===== src/rtl/slave_spi4post.sv =====
// slave_spi4post: 16-bit SPI slave (SCK idle high, sample on rise, shift on fall)
// oversampled in the CLK domain through synchronizers and edge detectors.
module slave_spi4post #(
  parameter int SYNC_STAGES = 2
) (
  input  logic        CLK,
  input  logic        RST,
  input  logic        CS,
  input  logic        SCK,
  input  logic        MOSI,
  output logic        MISO,
  input  logic [15:0] Tx_word,
  output logic [15:0] Rx_word,
  output logic        Rx_valid,
  output logic        Abort,
  output logic        Busy
);
  typedef enum logic [2:0] {IDLE, LOAD, SHIFT, DONE, WAIT_CS} state_t;
  state_t state;
  logic [SYNC_STAGES-1:0][2:0] sync;
  logic cs_p, sck_p;
  logic cs_s, sck_s, mosi_s;
  logic cs_fall, cs_rise, sck_fall, sck_rise;
  logic [15:0] rx_sr;
  logic [14:0] tx_sr;
  logic [4:0] cnt;
  // MOSI is sampled at the last sync stage, the same depth the SCK edge is detected at
  assign {cs_s, sck_s, mosi_s} = sync[SYNC_STAGES-1];
  assign cs_fall = cs_p & ~cs_s;
  assign cs_rise = ~cs_p & cs_s;
  assign sck_fall = sck_p & ~sck_s;
  assign sck_rise = ~sck_p & sck_s;
  always_ff @(posedge CLK or negedge RST) begin
    if (!RST) begin
      sync <= '1;
      cs_p <= 1'b1;
      sck_p <= 1'b1;
    end else begin
      sync <= {sync[SYNC_STAGES-2:0], {CS, SCK, MOSI}};
      cs_p <= cs_s;
      sck_p <= sck_s;
    end
  end
  always_ff @(posedge CLK or negedge RST) begin
    if (!RST) begin
      state <= IDLE;
      MISO <= 1'b1;
      Rx_word <= '0;
      Rx_valid <= 1'b0;
      Abort <= 1'b0;
      Busy <= 1'b0;
      rx_sr <= '0;
      tx_sr <= '0;
      cnt <= '0;
    end else begin
      Rx_valid <= 1'b0;
      Abort <= 1'b0;
      case (state)
        IDLE: begin
          MISO <= 1'b1;
          Busy <= cs_fall;
          if (cs_fall) state <= LOAD;
        end
        LOAD: begin
          if (cs_rise) begin
            state <= IDLE;
            Abort <= 1'b1;
            Busy <= 1'b0;
            MISO <= 1'b1;
          end else begin
            state <= SHIFT;
            MISO <= Tx_word[15];
            tx_sr <= Tx_word[14:0];
            rx_sr <= '0;
            cnt <= '0;
          end
        end
        SHIFT: begin
          if (cnt == 5'd16) begin
            state <= DONE;
            Rx_word <= rx_sr;
            Rx_valid <= 1'b1;
            MISO <= 1'b1;
          end else if (cs_rise && !(sck_rise && cnt == 5'd15)) begin
            state <= IDLE;
            Abort <= 1'b1;
            Busy <= 1'b0;
            MISO <= 1'b1;
          end else begin
            if (sck_rise) begin
              rx_sr <= {rx_sr[14:0], mosi_s};
              cnt <= cnt + 5'd1;
            end
            // the fall at count 0 belongs to frame start; MISO already holds bit 15
            if (sck_fall && cnt != 5'd0) begin
              MISO <= tx_sr[14];
              tx_sr <= {tx_sr[13:0], 1'b0};
            end
          end
        end
        DONE: begin
          // CS may already be high if it rose together with the last SCK edge
          state <= cs_s ? IDLE : WAIT_CS;
          Busy <= ~cs_s;
          MISO <= 1'b1;
        end
        WAIT_CS: begin
          MISO <= 1'b1;
          if (cs_rise) begin
            state <= IDLE;
            Busy <= 1'b0;
          end
        end
        default: begin
          state <= IDLE;
          Busy <= 1'b0;
          MISO <= 1'b1;
        end
      endcase
    end
  end
endmodule

===== config.mk =====
export PLATFORM = ihp-sg13g2
export DESIGN_NAME = slave_spi4post
export DESIGN_NICKNAME = d
export VERILOG_FILES = /design/src/rtl/slave_spi4post.sv
export SDC_FILE = /design/constraint.sdc
export NUM_CORES = 1
export LEC_CHECK = 0
export BUFFER_PORTS_ARGS = -buffer_cell sg13g2_buf_2
export CORE_UTILIZATION = 55
export CTS_CLUSTER_DIAMETER = 60
export DETAILED_ROUTE_END_ITERATION = 7
export HOLD_SLACK_MARGIN = 0.08
export PLACE_DENSITY = 0.83
export SLEW_MARGIN = 15
export SYNTH_ARGS = -nofsm -noshare
export SYNTH_HDL_FRONTEND = slang
export SYNTH_SLANG_ARGS = --single-unit

===== constraint.sdc =====
create_clock -name CLK -period 1.5 [get_ports CLK]
set_clock_uncertainty 0.15 [all_clocks]
set_input_delay 0.075 -clock CLK [delete_from_list [all_inputs] [get_ports CLK]]
set_output_delay 0.075 -clock CLK [all_outputs]
set_load 0.02 [all_outputs]

Yosys cells after proc, flatten, opt, wreduce, memory -nomap -nowiden
Index checks and enable logic that the tools add are counted.
{"block": "totals", "regBits": 67, "latchBits": 0, "mem_bits_rw": 0, "romBits": 0, "wordCells": 89, "n_memories": 0}
{"block": "op_classes", "addsub": 1, "mul": 0, "div": 0, "order_cmp": 0, "eq_ne": 17, "shifts": 0, "muxes": 37, "bitwise": 8, "reduce_logical": 13}
{"op": "$mux 16", "n": 4}
{"op": "$mux 15", "n": 4}
{"op": "$pmux 16 s2", "n": 1}
{"op": "$pmux 15 s2", "n": 1}
{"op": "$mux 5", "n": 4}
{"op": "$ne 2x2->1 const B", "n": 8}
{"op": "$mux 3", "n": 5}
{"op": "$pmux 3 s5", "n": 1}
{"op": "$mux 1", "n": 12}
{"op": "$pmux 5 s2", "n": 1}
{"op": "$reduce_and 5->1", "n": 2}
{"op": "$eq 3x2->1 const B", "n": 2}
{"op": "$reduce_and 3->1", "n": 2}
{"op": "$add 5x1->5 const B", "n": 1}
{"op": "$eq 5x4->1 const B", "n": 1}
{"op": "$eq 5x5->1 const B", "n": 1}
{"op": "$reduce_bool 5->1", "n": 1}
{"op": "$and 1x1->1", "n": 4}
{"op": "$ne 4x4->1 const B", "n": 1}
{"op": "$not 1->1", "n": 4}
{"op": "$pmux 1 s2", "n": 2}
{"op": "$pmux 1 s4", "n": 1}
{"op": "$eq 3x1->1 const B", "n": 1}
{"op": "$eq 3x3->1 const B", "n": 1}
{"op": "other kinds (9)", "n": 11}

Logic depth before layout (Yosys ltp)
Gate-level depths: netlist of the first run.
{"block": "depth", "ltp_word": 8, "mapped_depth": 6, "ltp_nobuf": 5}

Least setup slack after synthesis of the first run
Ideal clock, no wire load.
{"block": "synth_timing", "path_kind": "reg2reg", "start": "reg cnt[3]", "end": "reg cnt[2]", "setup_ns": 0.132, "t_arrival_ns": 1.063, "slack_ns": 0.155, "path_stages_with_launch": 6, "n_path_buf": 0, "synth_period_minus_slack_ns": 1.345, "path_cell_list": "dfrbpq_1 > nand4_1 > or3_1 > a221oi_1 > a21o_1 > a21oi_1"}
{"block": "synth_via", "elab_chain_len": 6, "word_cells_on_any_way": 8, "classes_between": "eq/ne: 4; reduce/logical: 4"}
{"item": "start, declared", "line_no": "26", "rtl": "logic [4:0] cnt;"}
{"item": "start signal, assigned", "line_no": "92", "rtl": "cnt <= cnt + 5'd1;"}
{"item": "$eq 5x4->1", "line_no": "84", "rtl": "end else if (cs_rise && !(sck_rise && cnt == 5'd15)) begin"}
{"item": "$logic_and 1x1->1", "line_no": "84"}
{"item": "$logic_not 1->1", "line_no": "84"}
{"item": "$logic_and 1x1->1", "line_no": "84"}
{"item": "$ne 2x2->1 (no source line)"}
{"item": "$reduce_and 5->1 (no source line) (*)"}
Every way passes the cells marked *; elsewhere a longest branch is shown, timed or not.
A chain may end at the register's enable or synchronous reset.

Worst setup path in the final report of the first run
{"block": "layout_timing", "start": "reg cnt[3]", "end": "reg rx_sr[7]"}
{"block": "layout_via", "elab_chain_len": 6, "word_cells_on_any_way": 8, "classes_between": "eq/ne: 4; reduce/logical: 4"}
{"item": "$eq 5x4->1", "line_no": "84"}
{"item": "$logic_and 1x1->1", "line_no": "84"}
{"item": "$logic_not 1->1", "line_no": "84"}
{"item": "$logic_and 1x1->1", "line_no": "84"}
{"item": "$ne 2x2->1 (no source line)"}
{"item": "$reduce_and 5->1 (no source line) (*)"}
{"item": "end signal, assigned", "line_no": "91", "rtl": "rx_sr <= {rx_sr[14:0], mosi_s};"}
{"item": "end, declared", "line_no": "24", "rtl": "logic [15:0] rx_sr;"}
Marks and branches as above.

==> results of run 1 <==
[per-stage QoR]
stage | total power [mW] | utilization [%] | area, µm²
floorplan | 3.53 | - | 5360
global placement | 3.78 | 64.1 | 5960
detailed placement | 3.81 | 64.1 | 5960
CTS | 5.20 | 73.8 | 6860
global route | 5.41 | 74.0 | 6880
finish | 5.18 | 74.0 | 6880
[area by class of cell]
class	count	share of cell area, %
inverters	15	1.19
repair buffers	105	16.5
clock inverters	13	1.03
multi-input cells	144	27.9
clock buffers	17	5.69
flip-flops and latches	67	47.7
[report_power, final]
group          switching [mW]  internal, mW
Combinational           0.385         0.537
Clock                   0.505         0.830
Sequential              0.124          2.80
[sequential cells by signal, indices dropped and copies added (netlist names)]
register	flops
Rx_word	16
rx_sr	16
tx_sr	15
cnt	5
state	3
sync	3
Abort	1
Busy	1
MISO	1
Rx_valid	1
cs_p	1
cs_s	1
mosi_s	1
sck_p	1
sck_s	1
[timing repair]
item                                   4_1_cts  5_1_grt
hold buffers                                27        0
endpoints found under the hold margin       43        0
gates resized for setup                      0        3
setup endpoints to repair                    0       33
setup buffers                                0        2
[cells in the final DEF, fill, tap and decap left out]
master and count:
dfrbpq_1 67, mux2_1 61, buf_2 49, inv_1 28
dlygate4sd3_1 27, buf_1 26, and2_1 18, buf_8 18
nor2_1 9, a21oi_1 8, nand2_1 6, nand2b_1 5
nor3_1 5, a22oi_1 5, o21ai_1 5, nor2b_1 4
a221oi_1 3, and3_1 3, a21o_1 3, nor4_2 2
nand3_1 2, buf_4 2, nor2_2 1, nand4_1 1
nor4_1 1, or3_1 1, a21oi_2 1
[cells by family after synthesis]
kind of cell | count (synthesis) | synth area share, %
flip-flops | 67 | 61.2
buffers and inverters | 24 | 3.05
AND/OR/NAND/NOR | 58 | 10.1
AO/OA/AOI/OAI | 25 | 5.01
multiplexers | 61 | 20.6
[cell usage after synthesis (4+ instances only)]
master    count  area share, %
o21ai_1       5           0.85
buf_2         5           0.85
inv_1        15            1.5
dfrbpq_1     67             61
a21oi_1       8            1.4
nand2b_1      5           0.85
mux2_1       61             21
and2_1       18            3.0
nor2b_1       4           0.68
nor3_1        5           0.85
a22oi_1       5            1.0
nor2_1       10            1.4
nand2_1       6           0.81
[routing by layer]
metal | global-route usage, % | vias up | routed length, µm
Metal4 | 0.158 | 0 | 297
Metal5 | 0 | - | 0
Metal1 | - | 1114 | -
Metal2 | 19.3 | 876 | 4660
Metal3 | 10.2 | 50 | 3530
[worst min path at each step]
stage / from / endpoint / slack (ps) / cells after the start
after global placement: CS / sync[2] / 30 / 2
after CTS: cs_s / cs_p / 100 / 0
after detailed placement: MOSI / sync[0] / 30 / 2
after global routing: cs_s / cs_p / 120 / 0
final: cs_s / cs_p / 100 / 0
after floorplan: MOSI / sync[0] / -20 / 1
[worst reg2reg max path: cells and delay by family, from the launching register on]
family / cells / stage delay, ps
and+or+nand+nor: 4 / 520
buffers and inverters: 2 / 230
muxes: 1 / 160
DFF: 1 / 220
==> flow_metrics.tcl, run 1 <==
set metrics [dict create \
    cp_top_family "simple AND/OR/NAND/NOR gates" \
    reg2reg_from "cnt[3]" \
    dp_slack_ps 53.6 \
    rr_worst_depth 7 \
    cts-root-buf "buf_4" \
    dp_cells 302 \
    ys_types 24 \
    min_path_type "reg -> reg" \
    fin_ws_ps 103 \
    nNetsFinal 371 \
    fin_tns_setup_ps 0 \
    chipHeight_um 134 \
    dieWidth_um 134 \
    fmax_ghz 0.716 \
    p_leak_nw 210 \
    cp_max_fo 8 \
    slew_headroom_pct 90.3 \
    yosysWarnings 1 \
    ys_seq_area_share_pct 61.2 \
    cts_buffer_depth 2 \
    critPathLaunch "cnt[3]" \
    crit_required_ps 1580 \
    fillerInstances 359 \
    gp_congestion 0.489 \
    num_vias 2040 \
    finalCritPeriodShare_pct 93.1 \
    die-area_um2 17900 \
    synth_flop_cell "dfrbpq_1" \
    arrival_ps 1480 \
    drtIter0Drc 104 \
    grt_max_degree 17 \
    clock_sinks 67 \
    r2r_end "rx_sr[7]" \
    regArea_um2 3280 \
    numCtsBuffers 17 \
    drt-wirelength-per-cell_um 23.5 \
    status "complete, but fails checks" \
    syn_to_final_growth_pct 28.4 \
    drt_pre_antenna_iters 4 \
    worstSetupStartpointType "flop" \
    grt_overflow 0 \
    first_global_vias 2189 \
    rsz0062_at_grt "no" \
    cts_tree "done" \
    power_density_nw_per_um2 753 \
    drv_fanout 1 \
    dp_hpwl_um 6160 \
    critPathKind "reg -> reg" \
    clk_pin_slew_ps 30 \
    coreArea_um2 9300 \
    cap_violations 0 \
    numPortBuffers 40 \
    synth_area_um2 5360 \
    hold-worst-slack_ps 101 \
    crit_cells 7 \
    syn_avg_cell_area_um2 22.8 \
    hold_viol 0 \
    path_cells "nand4_1, or3_1, nand3_1, nor2b_1, buf_1, buf_4, mux2_1" \
    r2r_slack_ps 100 \
    netlist_instances 235 \
    drc_errors 0 \
    peakVddDrop_v 0.00523 \
    htree_levels 4 \
    vias_per_cell 5.65 \
    worst_setup_path_endpoint "rx_sr[7]" \
    n_tap_cell 0 \
    wirelength_um 8490 \
    setup-violations-final 0 \
    period_needed_ps 1400 \
    failed_checks "max-fanout violations" \
    tightest_slew_ps 244 \
    cp_slowest_stage_delay_ps 220 \
    ys_ff_latch 67 \
    clk_latency_ps 340 \
    diodes 0 \
    path_buf_inv 2 \
    drive_above_1_share_pct 20.2 \
    track_usage_pct 7.16 \
    ios 41 \
    syn_nets 256 \
    fin_cells 361 \
    grt_pass1_wl_um 13900 \
    rows 25 \
    crit_slowest_cell "dfrbpq_1" \
    grt_antenna_before_repair 0 \
    ant_nets 0 \
    multi_input_area_um2 1920 \
    slew_violations 0 \
    cp-end-kind "flop" \
    initial_core_util_pct 57.7 \
]
No activity file was read; power rests on OpenSTA's default activity.
==> run 2, diff against run 1 <==
CORE_ASPECT_RATIO = 0.7   (was not set)
==> run 2 against run 1 <==
Compared with the run above:
- first-iteration DRC count fell by 20%
- highest routed layer is now Metal5
- routed wire length rose by 4.7%
- critical path depth fell by 1
- sequential share of layout area rose by 0.27 points
- register-to-register slack barely moved
- hold slack improved by 0.60 ps
- sequential power barely moved
- the flow still finishes with violations (max-fanout violations)
==> flow_metrics.tcl, run 2 (synthesis results as in run 1) <==
set metrics [dict create \
    status "complete, but fails checks" \
    failed_checks "max-fanout violations" \
    cts_tree "done" \
    diodes 0 \
    drt_pre_antenna_iters 4 \
    dieWidth_um 153 \
    placed_area_um2 5930 \
    clk_pin_slew_ps 30 \
    grt_pass1_wl_um 14300 \
    grt_max_degree 17 \
    hold_viol 0 \
    ant_nets 0 \
    n_tap_cell 0 \
    chipHeight_um 118 \
    grt_antenna_before_repair 0 \
    cap_violations 0 \
    num_vias 2052 \
    worstSetupStartpointType "flop" \
    min_path_type "reg -> reg" \
    arrival_ps 1460 \
    mostFrequentLayoutCells "dfrbpq_1, mux2_1, buf_2" \
    period_needed_ps 1400 \
    initial_core_util_pct 57.4 \
    p_leak_nw 214 \
    ios 41 \
    numCtsBuffers 17 \
    crit_required_ps 1560 \
    wirelength_um 8890 \
    fmax_ghz 0.714 \
    gp_congestion 0.462 \
    first_global_vias 2303 \
    tightest_slew_ps 245 \
    drv_fanout 1 \
    cts-root-buf "buf_4" \
    drt-wirelength-per-cell_um 24.8 \
    cts_buffer_depth 2 \
    track_usage_pct 7.11 \
    cts_setup_buffers 0 \
    clock_sinks 67 \
    syn_to_final_growth_pct 27.6 \
    peakVddDrop_v 0.0117 \
    reg_top3 "Rx_word x16, rx_sr x16, tx_sr x15" \
    stdcell_area_um2 6840 \
    rows 21 \
    layout_commonest_cell "dfrbpq_1" \
    drc_errors 0 \
    grt_overflow 0 \
    drtIter0Drc 83 \
    cp-end-kind "flop" \
    htree_levels 4 \
    finalCritPeriodShare_pct 93.4 \
    coreArea_um2 9340 \
    nNetsFinal 369 \
    fin_tns_setup_ps 0 \
    numPortBuffers 40 \
    power_density_nw_per_um2 753 \
    dp_hpwl_um 6240 \
    die-area_um2 18000 \
    critPathKind "reg -> reg" \
    cp_max_fo 8 \
    setup-violations-final 0 \
    slew_headroom_pct 90.2 \
    drive_above_1_share_pct 20.1 \
    clk_latency_ps 330 \
    vias_per_cell 5.72 \
    slew_violations 0 \
]
run 2: worst paths after layout:
path / from / endpoint / slack [ps] / cells after the start
worst max-delay path: cnt[0] / tx_sr[4] / 100 / 6
worst min-delay path: cs_s / cs_p / 100 / 0
worst max register to register: cnt[0] / tx_sr[4] / 100 / 6
worst min register to register: cs_s / cs_p / 100 / 0
max in group asynchronous: RST / rx_sr[0] / 540 / 4
min in group asynchronous: RST / sync[2] / 160 / 2
run 2: repair_timing:
item / CTS / global route
resized for setup: 1 / 4
pin swaps: 0 / 0
endpoints found under the hold margin: 42 / 0
hold buffers: 27 / 0
endpoints found under the setup margin: 4 / 26
run 2: cell type report:
type,count,area (µm²)
sequential,67,3280
fill,374,2490
multi-input combinational,144,1920
timing repair buffer,103,1090
clock buffer,17,392
inverter,15,81.6
clock inverter,13,70.8
run 2: stage by stage:
| step | total power, mW | utilization [%] | hold slack (ps) | setup WS (ps) | cells |
|---|---|---|---|---|---|
| global placement | 3.75 | 63.5 | 32.4 | 24.4 | 302 |
| floorplan | 3.53 | - | -24.2 | 155 | 235 |
| CTS | 5.16 | 73.2 | 99.3 | 40.1 | 359 |
| global route | 5.37 | 73.3 | 112 | -6.75 | 359 |
| finish | 5.15 | 73.3 | 102 | 99.6 | 359 |
| detailed placement | 3.78 | 63.5 | 34.2 | 2.39 | 302 |
run 2: per-layer routing:
layer	vias to the layer above	wire length (µm)	global-route usage, %
Metal5	-	43	0
Metal1	1113	-	-
Metal3	31	3920	11.8
Metal2	903	4670	17.4
Metal4	5	257	0
run 2: critical path, stage by stage (launching register included):
cell	delay [ps]
dfrbpq_1	220
nor4_2	270
buf_2	150
nor3_1	60
a21oi_2	90
buf_2	160
mux2_1	190
run 2: where the power goes:
part / switching (mW) / internal (mW)
Clock: 0.505 / 0.828
Combinational: 0.390 / 0.511
Sequential: 0.115 / 2.80
==> run 3, diff against run 2 <==
clock period = 1.3 ns   (was 1.5 ns; I/O delays follow)
==> run 3 against run 2 <==
Compared with the run above:
- the run ends with max-fanout violations, negative setup slack unresolved
- sequential share of layout area decreased by 2.2 points
- largest power group unchanged
- first-iteration DRC count increased by 52%
- total power increased by 20%
- highest routed layer is now Metal4
- flip-flop and latch count unchanged
==> flow_metrics.tcl, run 3 (synthesis results as in run 1) <==
set metrics [dict create \
    clk_pin_slew_ps 30 \
    chipHeight_um 118 \
    reg2reg_from "cnt[0]" \
    num_vias 2198 \
    clock_power_share_pct 25.0 \
    finalCritPeriodShare_pct 106 \
    ant_nets 0 \
    first_global_vias 2292 \
    dp_cells 310 \
    critPathKind "reg -> reg" \
    grt_overflow 0 \
    p_leak_nw 203 \
    diodes 0 \
    die-area_um2 18000 \
    fin_cells 379 \
    coreArea_um2 9340 \
    drt_pre_antenna_iters 4 \
    rr_worst_depth 8 \
    cp-end-kind "flop" \
    layout_commonest_cell "dfrbpq_1" \
    wirelength_um 9440 \
    vias_per_cell 5.80 \
    drv_fanout 1 \
    swShare_pct 20.2 \
    intPower_mw 4.94 \
    r2r_slack_ps -80 \
    period_needed_ps 1380 \
    clk_latency_ps 340 \
    worstSetupStartpointType "flop" \
    cts_tree "done" \
    tightest_slew_ps 253 \
    gp_congestion 0.494 \
    cap_violations 0 \
    r2r_end "Busy" \
    peakVddDrop_v 0.00852 \
    power.net_switching_mw 1.25 \
    fillerInstances 339 \
    final_core_util_pct 77.0 \
    htree_levels 4 \
    grt_antenna_before_repair 0 \
    drt-metal2-wl_um 5120 \
    rows 21 \
    p_comb_share_pct 20.4 \
    min_path_type "reg -> reg" \
    n_tap_cell 0 \
    syn_to_final_growth_pct 34.1 \
    dieWidth_um 153 \
    dr_wl_metal3_um 4100 \
    drive_above_1_share_pct 25.9 \
    status "complete, but fails checks" \
    numCtsBuffers 17 \
    initial_core_util_pct 57.4 \
    hold_viol 0 \
    slew_violations 0 \
    drc_errors 0 \
    fin_tns_setup_ps -1440 \
    cp_max_fo 5 \
    dr_wl_metal4_um 223 \
    holdPathEnd "cs_p" \
    holdPathStages 0 \
    fmax_ghz 0.727 \
    track_usage_pct 7.42 \
    clock_sinks 67 \
    power_density_nw_per_um2 860 \
    cts_buffer_depth 2 \
    rsz0062_at_grt "yes" \
    crit_required_ps 1370 \
    failed_checks "max-fanout violations, negative setup slack" \
    cts-root-buf "buf_4" \
    drt-wirelength-per-cell_um 24.9 \
    sequentialPowerShare_pct 54.5 \
    arrival_ps 1440 \
    dp_hpwl_um 6210 \
    slew_headroom_pct 89.9 \
    nNetsFinal 389 \
    grt_max_degree 17 \
    worstHoldStart "cs_s" \
    critPathLaunch "cnt[0]" \
    fin_ws_ps -75.5 \
    drtIter0Drc 126 \
    mostFrequentLayoutCells "dfrbpq_1, mux2_1, buf_2" \
    grt_pass1_wl_um 14900 \
    numPortBuffers 40 \
    reg_top3 "Rx_word x16, rx_sr x16, tx_sr x15" \
    ios 41 \
    setup-violations-final 41 \
]
==> run 3: worst max path at each step <==
stage,cells after the start,to,slack (ps)
after floorplan,5,cnt[2],-30
after global placement,6,rx_sr[4],10
after detailed placement,7,cnt[2],-50
after CTS,8,cnt[0],-40
after global routing,7,cnt[2],-150
final,8,Busy,-80
==> run 3: layout make-up <==
cell class | instances | area [µm²] | area share, %
Clock inverter | 13 | 70.8 | 0.984
Timing Repair Buffer | 123 | 1400 | 19.5
Inverter | 15 | 81.6 | 1.14
Multi-Input combinational cell | 144 | 1960 | 27.2
Clock buffer | 17 | 392 | 5.45
Sequential cell | 67 | 3290 | 45.8
==> run 3: metrics by stage <==
stage / area (µm²) / total power, mW / setup WS [ps] / hold WS [ps]
floorplan: 5380 / 4.10 / -28.9 / -34.2
global placement: 6060 / 4.41 / 10.6 / 23.1
detailed placement: 6060 / 4.44 / -46.8 / 28.7
CTS: 7000 / 6.06 / -35.1 / 107
global route: 7190 / 6.43 / -146 / 129
finish: 7190 / 6.19 / -75.5 / 116
==> run 3: power by group through the flow <==
stage | Sequential (mW) | Combinational (mW) | Clock, mW
6_report | 3.37 | 1.26 | 1.55
5_1_grt | 3.41 | 1.36 | 1.67
4_1_cts | 3.37 | 1.12 | 1.57
3_5_place_dp | 3.40 | 1.05 | 0
3_3_place_gp | 3.39 | 1.02 | 0
2_1_floorplan | 3.37 | 0.728 | 0
==> run 3: metal layers <==
layer	track usage [%]	vias to the layer above	part of all wire, %
Metal4	0	0	2.4
Metal2	18.8	992	54
Metal1	-	1152	-
Metal5	0	-	0
Metal3	11.8	54	43
==> run 3: timing repair <==
item / 4_1_cts / 5_1_grt
resized for setup: 5 / 24
pin swaps: 8 / 7
hold buffers: 26 / 0
cloned: 0 / 0
setup endpoints to repair: 25 / 53
endpoints found under the hold margin: 40 / 0
setup buffers: 6 / 7
==> run 3: critical path, cell delays in order (launching register included) <==
cell and delay [ps]:
dfrbpq_2 190, buf_1 80, nor4_2 260, buf_1 140
buf_1 70, and3_1 130, o21ai_1 80, a21oi_1 90
a21o_1 80
